### src/rtl/bus_arbiter_pkg.sv
// Shared encodings for the two-master bus arbiter.
// FSM state codes, owner codes and the "no strobe" byte-enable value.
// Imported by the arbiter top; rr_pick is self-contained.
package bus_arbiter_pkg;

  typedef enum logic [1:0] {
    ST_IDLE   = 2'd0,
    ST_ACCESS = 2'd1,
    ST_RESP   = 2'd2
  } state_t;

  localparam logic [1:0] OWN_NONE = 2'b00;
  localparam logic [1:0] OWN_M0   = 2'b01;
  localparam logic [1:0] OWN_M1   = 2'b10;

  localparam logic [3:0] BE_NONE  = 4'b0000;

  // Owner code for a granted master index (0 = m0, 1 = m1).
  function automatic logic [1:0] own_code(input logic id);
    return id ? OWN_M1 : OWN_M0;
  endfunction

endpackage

### src/rtl/rr_pick.sv
// Combinational 2-way round-robin pick with an optional held (locked) master.
// Latency: zero cycles, purely combinational.
// No backpressure: the caller decides whether the pick is consumed.
module rr_pick (
  input  logic [1:0] req,
  input  logic       last,
  input  logic       hold,
  input  logic       held_id,
  output logic       gnt_valid,
  output logic       gnt_id
);

  // Held master wins while it still requests; otherwise the master that was not served last wins a tie.
  always_comb begin
    gnt_valid = |req;
    gnt_id    = 1'b0;
    if (hold && req[held_id]) begin
      gnt_id = held_id;
    end else if (req == 2'b11) begin
      gnt_id = ~last;
    end else begin
      gnt_id = req[1];
    end
  end

endmodule

### src/rtl/bus_arbiter.sv
// Two-master arbiter serialising CPU and DMA/debug accesses onto one bridge port.
// Latency: req seen in IDLE at t, bridge command at t+1, ack/rdata at t+2; one access per 3 cycles.
// Backpressure: masters hold req and command until their one-cycle ack; the loser simply waits.
module bus_arbiter
  import bus_arbiter_pkg::*;
#(
  parameter int ADDR_W    = 32,
  parameter int DATA_W    = 32,
  parameter int MAX_BURST = 4
) (
  input  logic              clk,
  input  logic              reset,
  input  logic              m0_req,
  input  logic              m0_lock,
  input  logic [3:0]        m0_byteen,
  input  logic [ADDR_W-1:0] m0_addr,
  input  logic [DATA_W-1:0] m0_wdata,
  output logic              m0_ack,
  output logic [DATA_W-1:0] m0_rdata,
  input  logic              m1_req,
  input  logic              m1_lock,
  input  logic [3:0]        m1_byteen,
  input  logic [ADDR_W-1:0] m1_addr,
  input  logic [DATA_W-1:0] m1_wdata,
  output logic              m1_ack,
  output logic [DATA_W-1:0] m1_rdata,
  output logic [3:0]        s_byteen,
  output logic [ADDR_W-1:0] s_addr,
  output logic [DATA_W-1:0] s_wdata,
  input  logic [DATA_W-1:0] s_rdata,
  output logic [1:0]        owner
);

  // Counter only needs to reach MAX_BURST-1; keep at least one bit for MAX_BURST==1.
  localparam int CNT_W = (MAX_BURST > 1) ? $clog2(MAX_BURST) : 1;

  state_t            state_q, state_d;
  logic [1:0]        owner_q, owner_d;
  logic              gid_q, gid_d;
  logic [3:0]        cmd_be_q, cmd_be_d;
  logic [ADDR_W-1:0] cmd_addr_q, cmd_addr_d;
  logic [DATA_W-1:0] cmd_wdata_q, cmd_wdata_d;
  logic [DATA_W-1:0] m0_rdata_q, m0_rdata_d;
  logic [DATA_W-1:0] m1_rdata_q, m1_rdata_d;
  logic              last_q, last_d;
  logic              hold_q, hold_d;
  logic [CNT_W-1:0]  burst_cnt_q, burst_cnt_d;

  logic [1:0] req_vec;
  logic [1:0] lock_vec;
  logic       gnt_valid;
  logic       gnt_id;

  assign req_vec  = {m1_req, m0_req};
  assign lock_vec = {m1_lock, m0_lock};

  // The held master is always the one served last, so last doubles as held_id.
  rr_pick u_rr_pick (
    .req       (req_vec),
    .last      (last_q),
    .hold      (hold_q),
    .held_id   (last_q),
    .gnt_valid (gnt_valid),
    .gnt_id    (gnt_id)
  );

  // State register: synchronous active-low reset aborts any in-flight access.
  always_ff @(posedge clk) begin
    if (!reset) begin
      state_q     <= ST_IDLE;
      owner_q     <= OWN_NONE;
      gid_q       <= 1'b0;
      cmd_be_q    <= BE_NONE;
      cmd_addr_q  <= '0;
      cmd_wdata_q <= '0;
      m0_rdata_q  <= '0;
      m1_rdata_q  <= '0;
      last_q      <= 1'b1;
      hold_q      <= 1'b0;
      burst_cnt_q <= '0;
    end else begin
      state_q     <= state_d;
      owner_q     <= owner_d;
      gid_q       <= gid_d;
      cmd_be_q    <= cmd_be_d;
      cmd_addr_q  <= cmd_addr_d;
      cmd_wdata_q <= cmd_wdata_d;
      m0_rdata_q  <= m0_rdata_d;
      m1_rdata_q  <= m1_rdata_d;
      last_q      <= last_d;
      hold_q      <= hold_d;
      burst_cnt_q <= burst_cnt_d;
    end
  end

  // Next state: grant and capture in IDLE, sample read data in ACCESS, update lock bookkeeping in RESP.
  always_comb begin
    state_d     = state_q;
    owner_d     = owner_q;
    gid_d       = gid_q;
    cmd_be_d    = cmd_be_q;
    cmd_addr_d  = cmd_addr_q;
    cmd_wdata_d = cmd_wdata_q;
    m0_rdata_d  = m0_rdata_q;
    m1_rdata_d  = m1_rdata_q;
    last_d      = last_q;
    hold_d      = hold_q;
    burst_cnt_d = burst_cnt_q;
    case (state_q)
      ST_IDLE: begin
        // Held master went away: drop the lock and let normal arbitration run this same cycle.
        if (hold_q && !req_vec[last_q]) begin
          hold_d      = 1'b0;
          burst_cnt_d = '0;
        end
        if (gnt_valid) begin
          state_d     = ST_ACCESS;
          gid_d       = gnt_id;
          owner_d     = own_code(gnt_id);
          cmd_be_d    = gnt_id ? m1_byteen : m0_byteen;
          cmd_addr_d  = gnt_id ? m1_addr   : m0_addr;
          cmd_wdata_d = gnt_id ? m1_wdata  : m0_wdata;
        end
      end
      ST_ACCESS: begin
        if (gid_q) begin
          m1_rdata_d = s_rdata;
        end else begin
          m0_rdata_d = s_rdata;
        end
        state_d = ST_RESP;
      end
      ST_RESP: begin
        state_d = ST_IDLE;
        owner_d = OWN_NONE;
        last_d  = gid_q;
        if (lock_vec[gid_q] && (int'(burst_cnt_q) + 1 < MAX_BURST)) begin
          hold_d      = 1'b1;
          burst_cnt_d = burst_cnt_q + CNT_W'(1);
        end else begin
          hold_d      = 1'b0;
          burst_cnt_d = '0;
        end
      end
      default: state_d = ST_IDLE;
    endcase
  end

  // Outputs: strobe only in ACCESS, ack only in RESP, both suppressed while reset is asserted.
  always_comb begin
    s_byteen = BE_NONE;
    m0_ack   = 1'b0;
    m1_ack   = 1'b0;
    if (reset) begin
      if (state_q == ST_ACCESS) begin
        s_byteen = cmd_be_q;
      end
      if (state_q == ST_RESP) begin
        m0_ack = ~gid_q;
        m1_ack = gid_q;
      end
    end
  end

  assign s_addr   = cmd_addr_q;
  assign s_wdata  = cmd_wdata_q;
  assign owner    = owner_q;
  assign m0_rdata = m0_rdata_q;
  assign m1_rdata = m1_rdata_q;

endmodule

### config.mk
export PLATFORM = ihp-sg13g2
export DESIGN_NAME = bus_arbiter
export DESIGN_NICKNAME = d
export VERILOG_FILES = /design/src/rtl/bus_arbiter_pkg.sv /design/src/rtl/rr_pick.sv /design/src/rtl/bus_arbiter.sv
export SDC_FILE = /design/constraint.sdc
export NUM_CORES = 1
export LEC_CHECK = 0
export BUFFER_PORTS_ARGS = -buffer_cell sg13g2_buf_1
export CORE_UTILIZATION = 55
export DETAILED_ROUTE_END_ITERATION = 16
export PLACE_DENSITY_LB_ADDON = 0.1
export SLEW_MARGIN = 20
export SYNTH_ARGS = -nofsm -noshare
export SYNTH_HDL_FRONTEND = slang
export SYNTH_SLANG_ARGS = --single-unit
### constraint.sdc
create_clock -name clk -period 3.15 [get_ports clk]
set_input_delay 0.1575 -clock clk [delete_from_list [all_inputs] [get_ports clk]]
set_output_delay 0.1575 -clock clk [all_outputs]
set_load 0.02 [all_outputs]
### Word-level counts from Yosys, hierarchy flattened

Cells that the tools add are included.

| storage, ports and cells | value |
|---|---|
| bits in registers | 141 |
| word-level logic and storage cells | 61 |
| bits of input ports | 174 |
| output and inout port bits | 136 |

| cells by class | value |
|---|---|
| magnitude comparators | 3 |
| add/sub/neg operators | 2 |
| reduce and logical (&&, ||, !) cells | 12 |
| muxes and demuxes | 26 |
| bitwise gates (word level) | 2 |
| equal/unequal tests | 5 |

Operators with widths:

| cell | count |
|---|---|
| $mux W32 | 2 |
| $mux W1 | 12 |
| $mux W4 | 3 |
| $pmux W2 S2 | 3 |
| $mux W2 | 5 |
| $reduce_and A2 Y1 | 5 |
| $eq A2 B2 Y1 const B | 2 |
| $lt A1 B2 Y1 const B | 2 |
| $ne A2 B2 Y1 const B | 2 |
| $add A2 B1 Y3 const B | 1 |
| $logic_and A1 B1 Y1 | 3 |
| $lt A3 B3 Y1 const B | 1 |
| $add A2 B1 Y2 const B | 1 |
| $eq A2 B1 Y1 const B | 1 |
| $logic_not A2 Y1 | 1 |
| $not A1 Y1 | 2 |
| $pmux W1 S2 | 1 |
| $reduce_bool A2 Y1 | 1 |
| $reduce_or A2 Y1 | 1 |
| $logic_not A1 Y1 | 1 |

### Depth between registers and ports, before layout

Gate-level depths: netlist of run 1.

| depth | value |
|---|---|
| depth in word-level cells | 7 |
| mapped depth | 8 |
| depth with buffers taken out | 4 |

### Cells and area by module

From an unflattened synthesis of run 1, not the netlist that was laid out.

| second synthesis, totals | value |
|---|---|
| cell total of the unflattened synthesis | 564 |
| area, all modules | 12900.3 um2 |

By module, submodules not included:

| module | area each (um2) | seq. area each (um2) | instances | cells each |
|---|---|---|---|---|
| bus_arbiter | 12845.9 | 6907.4 | 1 | 559 |
| rr_pick | 54.4 | 0.0 | 1 | 5 |

### Worst setup path before layout of run 1

Ideal clock, no wire load.

| timing path | value |
|---|---|
| kind | reg-to-reg |
| from | register state_q[0] |
| to | register m0_rdata_q[23] (netlist: m0_rdata[23]) |
| cell stages (with the launch flop) | 9 |
| period minus slack after synthesis | 1.008 ns |
| library setup time | 0.131 ns |
| data arrival time | 0.877 ns |
| data required time | 3.019 ns |
| setup slack | 2.142 ns |
| buffers on the path | 4 |
| path through | dfrbpq_1 > buf_8 > nor2b_2 > buf_8 > nor2b_2 > buf_8 > buf_16 > nand2b_1 > a21oi_2 |

| on the way | value |
|---|---|
| longest elaborated chain between the ends | 2 |

RTL lines:

| element | line | text |
|---|---|---|
| start: declaration | bus_arbiter.sv:37 | `state_t state_q, state_d;` |
| start signal: assignment | bus_arbiter.sv:82 | `state_q <= state_d;` |
| $eq A2 B1 Y1 | bus_arbiter.sv:109 | `case (state_q)` |
| $reduce_and A2 Y1 (no line) | n/a |  |
| end signal: assignment | bus_arbiter.sv:88 | `m0_rdata_q <= m0_rdata_d;` |
| end: declaration | bus_arbiter.sv:43 | `logic [DATA_W-1:0] m0_rdata_q, m0_rdata_d;` |

Every way passes these cells.
A chain may end at the register's enable or synchronous reset.

### Worst setup path in the final report of run 1

| timing path | value |
|---|---|
| from | register state_q[0] |
| to | register cmd_addr_q[21] (netlist: s_addr[21]) |

| on the way | value |
|---|---|
| longest elaborated chain between the ends | 2 |

RTL lines:

| element | line | text |
|---|---|---|
| $logic_not A2 Y1 | bus_arbiter.sv:109 |  |
| $reduce_and A2 Y1 (no line) | n/a |  |
| end signal: assignment | bus_arbiter.sv:86 | `cmd_addr_q <= cmd_addr_d;` |
| end: declaration | bus_arbiter.sv:41 | `logic [ADDR_W-1:0] cmd_addr_q, cmd_addr_d;` |

Every way passes these cells.

==> metrics, run 1 <==
status finished, violations left; violated checks fanout limit; Cells after Synth approximately 740; routed length on Metal3 between 15 and 20 mm; Tcrit/Tclk final 0.644; DRT iter0 DRCs 912; final core utilization 0.848; share of cells above drive strength 1 0.0827; first-pass GRT wire length 62.1 mm; nets ~1600; clock tree buffer depth 3; IO buf count slightly above 300; Area growth syn-to-layout 49.8%; dpl cell area around 0.016 mm²; antenna diode count 0; site row count 40; TritonCTS Sinks between 100 and 150; routed len/inst 29.7 µm; Metal4 WL 3.66 mm; Critical path origin state_q[0]; top cells by area, synth dfrbpq_1 52%, nand4_1 11%, nand3_1 6.9%; Hold Crit Start m0_addr[26]; CP delay by family, top buffers and inverters; Worst Max-Slew Pin Slew ~0.33 ns; Arr. time, crit path 2.27 ns; class of the worst hold path in -> reg; wire length on Metal2 21.1 mm; hold buffers post-CTS ~140; DIE WIDTH approximately 190 µm; post-synthesis register bit count 141; area of the mapped netlist about 0.013 mm²; post-route DRC violation count 0; FMAX 0.493 GHz; Yosys cell types 27; crit path capture type flip-flop; CTS tree done; Die Height between 150 and 200 µm; r2r startpoint state_q[0]; Detail Route Antenna Nets 0; filler cell count 798; worst setup path endpoint s_addr[21]; grt ovf 0; largest net degree at the start of global routing 17; final-report setup violation count 0; Relative slew margins 0.868; CTS Buf Count between 40 and 50; clock latency on the worst-skew pair around 0.37 ns; postcts setup bufs 0; Die ar. around 0.036 mm²; Worst path max stage delay 0.39 ns; max-fanout violation count 1; GRT Util Overall 0.151; RePlAce Congestion 0.593; Power Density approximately 280 mW/mm²; detailed-route wire length approximately 42 mm; tapcell count 0; Inst Count DP around 1200; worst vdd ir between 9 and 10 mV; DRT Pass-1 Iters 5; initial core utilization 0.566; H-Tree Depth 5; Slowest-stage cell, CP dlygate4sd3_1; area of the core about 0.023 mm²; clock transition at the registers of the reported paths 0.03 ns; vias in the first global route 8303; Crit Path Max Fanout 8; sequential share of the synthesized area 0.522; CP Depth 8; dpl hpwl about 27 mm; critical path required time roughly 3.4 ns; top-count cell post-synth dfrbpq_1; Synth top area share 0.522; R2R depth 8; synthesized area per cell ~18 µm²; type of origin of the critical path flip-flop; Worst R2R End s_addr[21]; clk_skew just over 0.01 ns; cts repair resizes 0; Lkg Pwr around 400 nW; final hold vios 0; reg-to-reg slack, setup roughly 1.1 ns; vias post-DR about 8400; CTS Root Cell buf_8; Synth Warn # 1; WP buf/inv 4; Period minus WS final 2.03 ns; RSZ-0062 raised after global routing no; critical path class reg -> reg; vias per cell just under 6; Crit path top cell by count buf_1; top_reg_cell synth dfrbpq_1; fin area slightly below 0.02 mm²; max-cap viol count 0; Slew Viols, Final 0; Fin Setup TNS 0 ns; Post-synth top cells 141 x dfrbpq_1, 137 x nand4_1, 107 x nand2_1, 100 x nand3_1, 40 x a21oi_1; cell taking the most area after synthesis dfrbpq_1; I/O pin total 310; initial antenna violation count 0; crit path cell chain nor2_2 -> and2_1 -> buf_1 -> buf_1 -> buf_1 -> nand4_1 -> nand3_1 -> dlygate4sd3_1; Finished Layout Cells 1415
-- how the worst min path moves through the flow --
stage / endpoint / slack [ns] / depth (start not counted)
floorplan: m0_rdata[0] / 0.26 / 2
global placement: m1_rdata[7] / 0.28 / 2
detailed placement: m1_rdata[0] / 0.29 / 2
CTS: cmd_be_q[1] / 0.0005 / 3
global route: s_wdata[13] / 0.0009 / 3
finish: s_addr[26] / 0.005 / 3
-- power breakdown --
group          internal, mW  switching [mW]  total [mW]
combinational         0.295           0.383       0.678
clock                  1.52           0.679        2.20
sequential             2.58          0.0492        2.63
total                  4.40            1.11        5.51
-- kinds of logic after synthesis --
family | Yosys count | synth area share
mux | 2 | 0.00274
other cells | 1 | 0.000549
buf+inv | 84 | 0.101
compound gates | 76 | 0.0649
simple gates | 434 | 0.307
xor+xnor | 1 | 0.00110
flops | 141 | 0.522
-- cells in the final DEF, fill, tap and decap left out, types with 5 or more instances in the layout --
cell           instances
a21oi_1               40
nand2_1              107
inv_1                 13
o21ai_1                5
nand2b_1              36
nor2_1                 5
nand2_2               33
buf_1                416
nand3_1              100
nand4_1              137
buf_16                16
a21oi_2               30
tiehi                141
buf_8                 33
and2_1                 7
dfrbpq_1             141
dlygate4sd3_1        141
-- state kept, by name (all words and copies together) (netlist names) --
name,flops
owner,2
state_q,2
last_q,1
burst_cnt_q,2
m1_rdata,32
hold_q,1
cmd_be_q,4
s_addr,32
gid_q,1
s_wdata,32
m0_rdata,32
-- layout make-up --
type                    instances  area [µm²]  area share
tie cells                     141        1020      0.0517
flip-flops and latches        141        6910       0.349
repair buffers                557        5320       0.269
inverters                       1        7.26    0.000366
clock inverters                13        70.8     0.00357
clock buffers                  49        1500      0.0759
multi-input cells             513        4970       0.251
-- routing by layer --
metal / track usage / part of all wire / up-vias
Metal1: - / - / 3962
Metal5: 0 / 0.0015 / -
Metal3: 0.215 / 0.41 / 565
Metal4: 0.0178 / 0.087 / 24
Metal2: 0.394 / 0.50 / 3809
-- worst min-delay path, cell delays in order --
cell	delay, ns
buf_1	0.05
nand4_1	0.04
nand3_1	0.08
-- through the flow --
stage               hold WS, ns  power (mW)  worst slack [ns]
finish                  0.00507        5.51              1.12
global placement          0.284        3.14              1.46
CTS                    0.000509        5.45              1.25
floorplan                 0.256        3.02              2.14
global route           0.000859        5.66              1.00
detailed placement        0.289        3.14              1.37
Note: power is estimated with default switching activity, not from simulation.
==> run 2, diff against run 1 <==
--- a/config.mk
+++ b/config.mk
@@ -6,7 +6,7 @@
 export NUM_CORES = 1
 export LEC_CHECK = 0
 export BUFFER_PORTS_ARGS = -buffer_cell sg13g2_buf_1
-export CORE_UTILIZATION = 55
+export CORE_UTILIZATION = 51
 export DETAILED_ROUTE_END_ITERATION = 16
 export PLACE_DENSITY_LB_ADDON = 0.1
 export SLEW_MARGIN = 20
==> constraint.sdc (replaced) <==
create_clock -name clk -period 2 [get_ports clk]
set_input_delay 0.1 -clock clk [delete_from_list [all_inputs] [get_ports clk]]
set_output_delay 0.1 -clock clk [all_outputs]
set_load 0.02 [all_outputs]
==> run 2 against run 1 <==
Effect of this change:
- the flow still finishes with violations (fanout limit)
- sequential power is 57% higher
- global-route usage is 2.5 points lower
- flip-flop and latch count stayed put
- largest cell class unchanged
==> metrics, run 2 (same netlist as run 1, synthesis figures left out) <==
status finished, violations left; violated checks fanout limit; Period minus WS final approximately 1.8 ns; CP delay by family, top buffers and inverters; Fin Setup TNS 0 ns; Slowest-stage cell, CP dlygate4sd3_1; most frequent cells in the layout 417 x buf_1, 168 x dlygate4sd3_1, 141 x dfrbpq_1, 141 x tiehi, 137 x nand4_1; initial antenna violation count 0; RePlAce Congestion 0.626; worst setup margin between 0.15 and 0.2 ns; I/O pin total between 300 and 400; max-cap viol count 0; Tcrit/Tclk final 0.908; H-Tree Depth 5; FMAX 0.551 GHz; CTS tree done; Die ar. roughly 0.038 mm²; CTS Buf Count 49; vias post-DR about 8000; tapcell count 0; CTS Root Cell buf_8; type of origin of the critical path flip-flop; critical path class reg -> reg; Relative slew margins 0.854; first-pass GRT wire length roughly 56 mm; postcts setup bufs 0; largest net degree at the start of global routing 17; clk_skew roughly 0.0067 ns; antenna diode count 0; DIE WIDTH between 150 and 200 µm; worst vdd ir 12.6 mV; Crit path top cell by count buf_1; filler cell count approximately 1000; DRT Pass-1 Iters 4; nets ~1600; total power draw between 8 and 9 mW; GRT Util Overall 0.126; vias in the first global route approximately 8000; clock transition at the registers of the reported paths approximately 0.020 ns; critical path required time about 2.2 ns; RSZ-0062 raised after global routing no; vias per cell around 5.5; Lkg Pwr a little under 500 nW; Die Height between 150 and 200 µm; routed len/inst 25.5 µm; site row count 42; WP buf/inv 4; Arr. time, crit path between 2 and 2.5 ns; clock latency on the worst-skew pair between 0.3 and 0.4 ns; crit path capture type flip-flop; final-report setup violation count 0; clock tree buffer depth 3; Worst Max-Slew Pin Slew roughly 0.37 ns; Crit Path Max Fanout 8; commonest non-fill, non-tap cell in the layout buf_1; worst slack, placed between 0.6 and 0.7 ns; crit path cell chain nor2_2 -> and2_1 -> buf_1 -> buf_1 -> buf_1 -> nand4_1 -> nand3_1 -> dlygate4sd3_1; max-fanout violation count 1; class of the worst hold path in -> reg; TritonCTS Sinks approximately 140; Slew Viols, Final 0; Worst path max stage delay 0.38 ns; area of the core ~0.025 mm²; Area growth syn-to-layout 53.5%; DRT iter0 DRCs about 730; Detail Route Antenna Nets 0; detailed-route wire length between 30 and 40 mm; final hold vios 0; share of cells above drive strength 1 0.0843; final core utilization 0.798; IO buf count roughly 300; post-route DRC violation count 0; grt ovf 0; Power Density ~430 mW/mm²; dpl hpwl 26.4 mm; initial core utilization 0.520
==> run 2: cell count changes in the layout (fill, tap and decap cells not counted) <==
cell | previous run | this run
dlygate4sd3_1 | 141 | 168
buf_2 | 0 | 4
buf_1 | 416 | 417
buf_4 | 0 | 1
==> run 2: what timing repair did <==
item	CTS	global route
hold buffers	168	0
gates resized for setup	0	0
endpoints found under the setup margin	0	0
endpoints found under the hold margin	132	0
==> run 2: path summary, 6_finish.rpt <==
| path | slack [ns] | start | depth (start not counted) | end |
|---|---|---|---|---|
| max | 0.18 | state_q[0] | 8 | s_wdata[25] |
| min | 0.07 | m1_lock | 4 | hold_q |
| max reg2reg | 0.18 | state_q[0] | 8 | s_wdata[25] |
| min reg2reg | 0.30 | m1_rdata[14] | 2 | m1_rdata[14] |
==> run 2: worst reg2reg max path, stage delays in order (launching register included) <==
cell	delay, ns
dfrbpq_1	0.24
nor2_2	0.11
and2_1	0.15
buf_1	0.17
buf_1	0.15
buf_1	0.20
nand4_1	0.20
nand3_1	0.09
dlygate4sd3_1	0.38
==> run 2: cell type report <==
type,count,area (µm²),area share
multi-input cells,513,4970,0.245
repair buffers,590,5820,0.287
flip-flops and latches,141,6910,0.340
clock inverters,13,70.8,0.00348
tie cells,141,1020,0.0504
inverters,1,7.26,0.000357
clock buffers,49,1500,0.0741
==> run 2: report_power, final <==
group	total, mW	internal [mW]	switching (mW)
sequential	4.14	4.07	0.0715
combinational	1.09	0.515	0.574
clock	3.41	2.39	1.02
total	8.64	6.97	1.67
==> run 2: metal layers <==
layer   track usage  vias to the layer above  routed length (µm)  part of all wire
Metal1            -                     4029                   -                 -
Metal2        0.323                     3668               19000              0.51
Metal3        0.193                      316               16100              0.44
Metal4      0.00450                        0                1900             0.051
Metal5            0                        -                   0                 0
==> run 2: metrics by stage <==
stage / cells / area, µm² / hold WS [ns]
floorplan: 879 / 14200 / 0.199
global placement: 1218 / 16000 / 0.282
detailed placement: 1218 / 16000 / 0.287
CTS: 1448 / 20300 / 0.0468
global route: 1448 / 20300 / 0.0776
finish: 1448 / 20300 / 0.0657
==> run 3, diff against run 2 <==
--- a/config.mk
+++ b/config.mk
@@ -9,6 +9,7 @@
 export CORE_UTILIZATION = 51
 export DETAILED_ROUTE_END_ITERATION = 16
 export PLACE_DENSITY_LB_ADDON = 0.1
+export RECOVER_POWER = 50
 export SLEW_MARGIN = 20
 export SYNTH_ARGS = -nofsm -noshare
 export SYNTH_HDL_FRONTEND = slang
==> run 3 against run 2 <==
Effect of this change:
- the run still ends with fanout limit unresolved
- clock power hardly changed
- die area stayed put
- global-route usage stayed put
- critical path type unchanged
- largest cell class unchanged
- highest routed layer is now Metal5
==> metrics, run 3 (same netlist as run 1, synthesis figures left out) <==
status finished, violations left; violated checks fanout limit; Relative slew margins 0.854; Crit Path Max Fanout 8; largest net degree at the start of global routing 17; tapcell count 0; grt ovf 0; type of origin of the critical path flip-flop; initial core utilization 0.520; clock tree buffer depth 3; detailed-route wire length ~37 mm; Worst R2R End s_wdata[25]; hold path depth 4; Die ar. 0.0384 mm²; max-cap viol count 0; worst vdd ir 12.6 mV; Power Density approximately 430 mW/mm²; Hold EP hold_q; clock latency on the worst-skew pair 0.37 ns; r2r startpoint state_q[0]; vias per cell about 5.5; IO buf count 309; reg-to-reg slack, setup 0.16 ns; critical path class reg -> reg; Critical path origin state_q[0]; postcts setup bufs 0; max-fanout violation count 1; Detail Route Antenna Nets 0; Slew Viols, Final 0; cts repair resizes 0; area of the core between 0.02 and 0.03 mm²; final hold vios 0; I/O pin total just over 300; vias in the first global route around 8000; Fin Setup TNS 0 ns; class of the worst hold path in -> reg; share of cells above drive strength 1 0.0815; footprint of the multi-input gates 0.00496 mm²; DRT Pass-1 Iters 4; post-route DRC violation count 0; H-Tree Depth 5; dpl hpwl 26.4 mm; Lkg Pwr around 490 nW; RSZ-0062 raised after global routing no; site row count 42; filler cell count between 1000 and 1500; crit path capture type flip-flop; vias post-DR about 8000; FMAX about 0.54 GHz; Area growth syn-to-layout 53.4%; CTS tree done; clk_skew roughly 0.0063 ns; TritonCTS Sinks 141; critical path required time about 2.2 ns; final-report setup violation count 0; RePlAce Congestion 0.626; final core utilization 0.797; CTS Root Cell buf_8; Tcrit/Tclk final 0.918; commonest non-fill, non-tap cell in the layout buf_1; antenna diode count 0; GRT Util Overall 0.126; DRT iter0 DRCs 656; register area between 0.006 and 0.007 mm²; Period minus WS final 1.84 ns; Worst Max-Slew Pin Slew approximately 0.37 ns; initial antenna violation count 0; R2R depth 8; most frequent cells in the layout 417 x buf_1, 168 x dlygate4sd3_1, 141 x dfrbpq_1, 141 x tiehi, 137 x nand4_1; nets around 1600; clock transition at the registers of the reported paths 0.02 ns; DIE WIDTH around 200 µm; CTS Buf Count 49; first-pass GRT wire length around 56 mm; routed len/inst 25.5 µm; Die Height 196 µm; Hold Crit Start m1_lock; Arr. time, crit path 2.08 ns
## run 3: cell count changes in the layout (fill, tap and decap cells not counted)
cell,before,now
nor2b_1,0,2
nor2_1,5,6
nor2b_2,3,1
nand2_2,33,32
nand2_1,107,108
nor2_2,1,0
## run 3: worst max-delay path by stage
stage                              end  slack (ns)  depth (start not counted)
after floorplan           m0_rdata[23]        0.99                          8
after global placement     s_byteen[3]        0.63                          6
after detailed placement   s_byteen[3]        0.62                          6
after CTS                  s_byteen[3]        0.22                          6
after global routing       s_wdata[25]        0.07                          8
final                      s_wdata[25]        0.16                          8
## run 3: power by group
part / internal (mW) / total [mW] / switching (mW)
logic: 0.514 / 1.09 / 0.572
registers: 4.07 / 4.14 / 0.0705
clock network: 2.39 / 3.41 / 1.03
## run 3: worst max-delay path, stage by stage (launching register included)
cell and delay [ns]:
dfrbpq_1 0.23, nor2_1 0.14, and2_1 0.17, buf_1 0.17, buf_1 0.15, buf_1 0.20
nand4_1 0.20, nand3_1 0.09, dlygate4sd3_1 0.38
## run 3: routing by layer
metal | GRT usage | routed length, µm
Metal5 | 0 | 19
Metal2 | 0.323 | 18900
Metal4 | 0.00450 | 1910
Metal3 | 0.193 | 16000
## run 3: per-stage QoR
| stage | setup WS (ns) | instance area, µm² | power [mW] | hold WS, ns | cells |
|---|---|---|---|---|---|
| 2_1_floorplan | 0.992 | 14200 | 4.76 | 0.199 | 879 |
| 3_3_place_gp | 0.630 | 16000 | 4.95 | 0.282 | 1218 |
| 3_5_place_dp | 0.619 | 16000 | 4.95 | 0.287 | 1218 |
| 4_1_cts | 0.224 | 20300 | 8.63 | 0.0468 | 1448 |
| 5_1_grt | 0.0666 | 20300 | 8.91 | 0.0777 | 1448 |
| 6_report | 0.165 | 20300 | 8.64 | 0.0645 | 1448 |
## run 3: repair_timing
action / in CTS / in global routing
endpoints found under the setup margin: 0 / 0
hold endpoints to repair: 132 / 0
hold buffers: 168 / 0
## run 3: final cells by class
type	instances	area share
inverters	1	0.000358
clock buffers	49	0.0741
tie cells	141	0.0504
repair buffers	590	0.287
flip-flops and latches	141	0.340
multi-input cells	513	0.244
clock inverters	13	0.00349
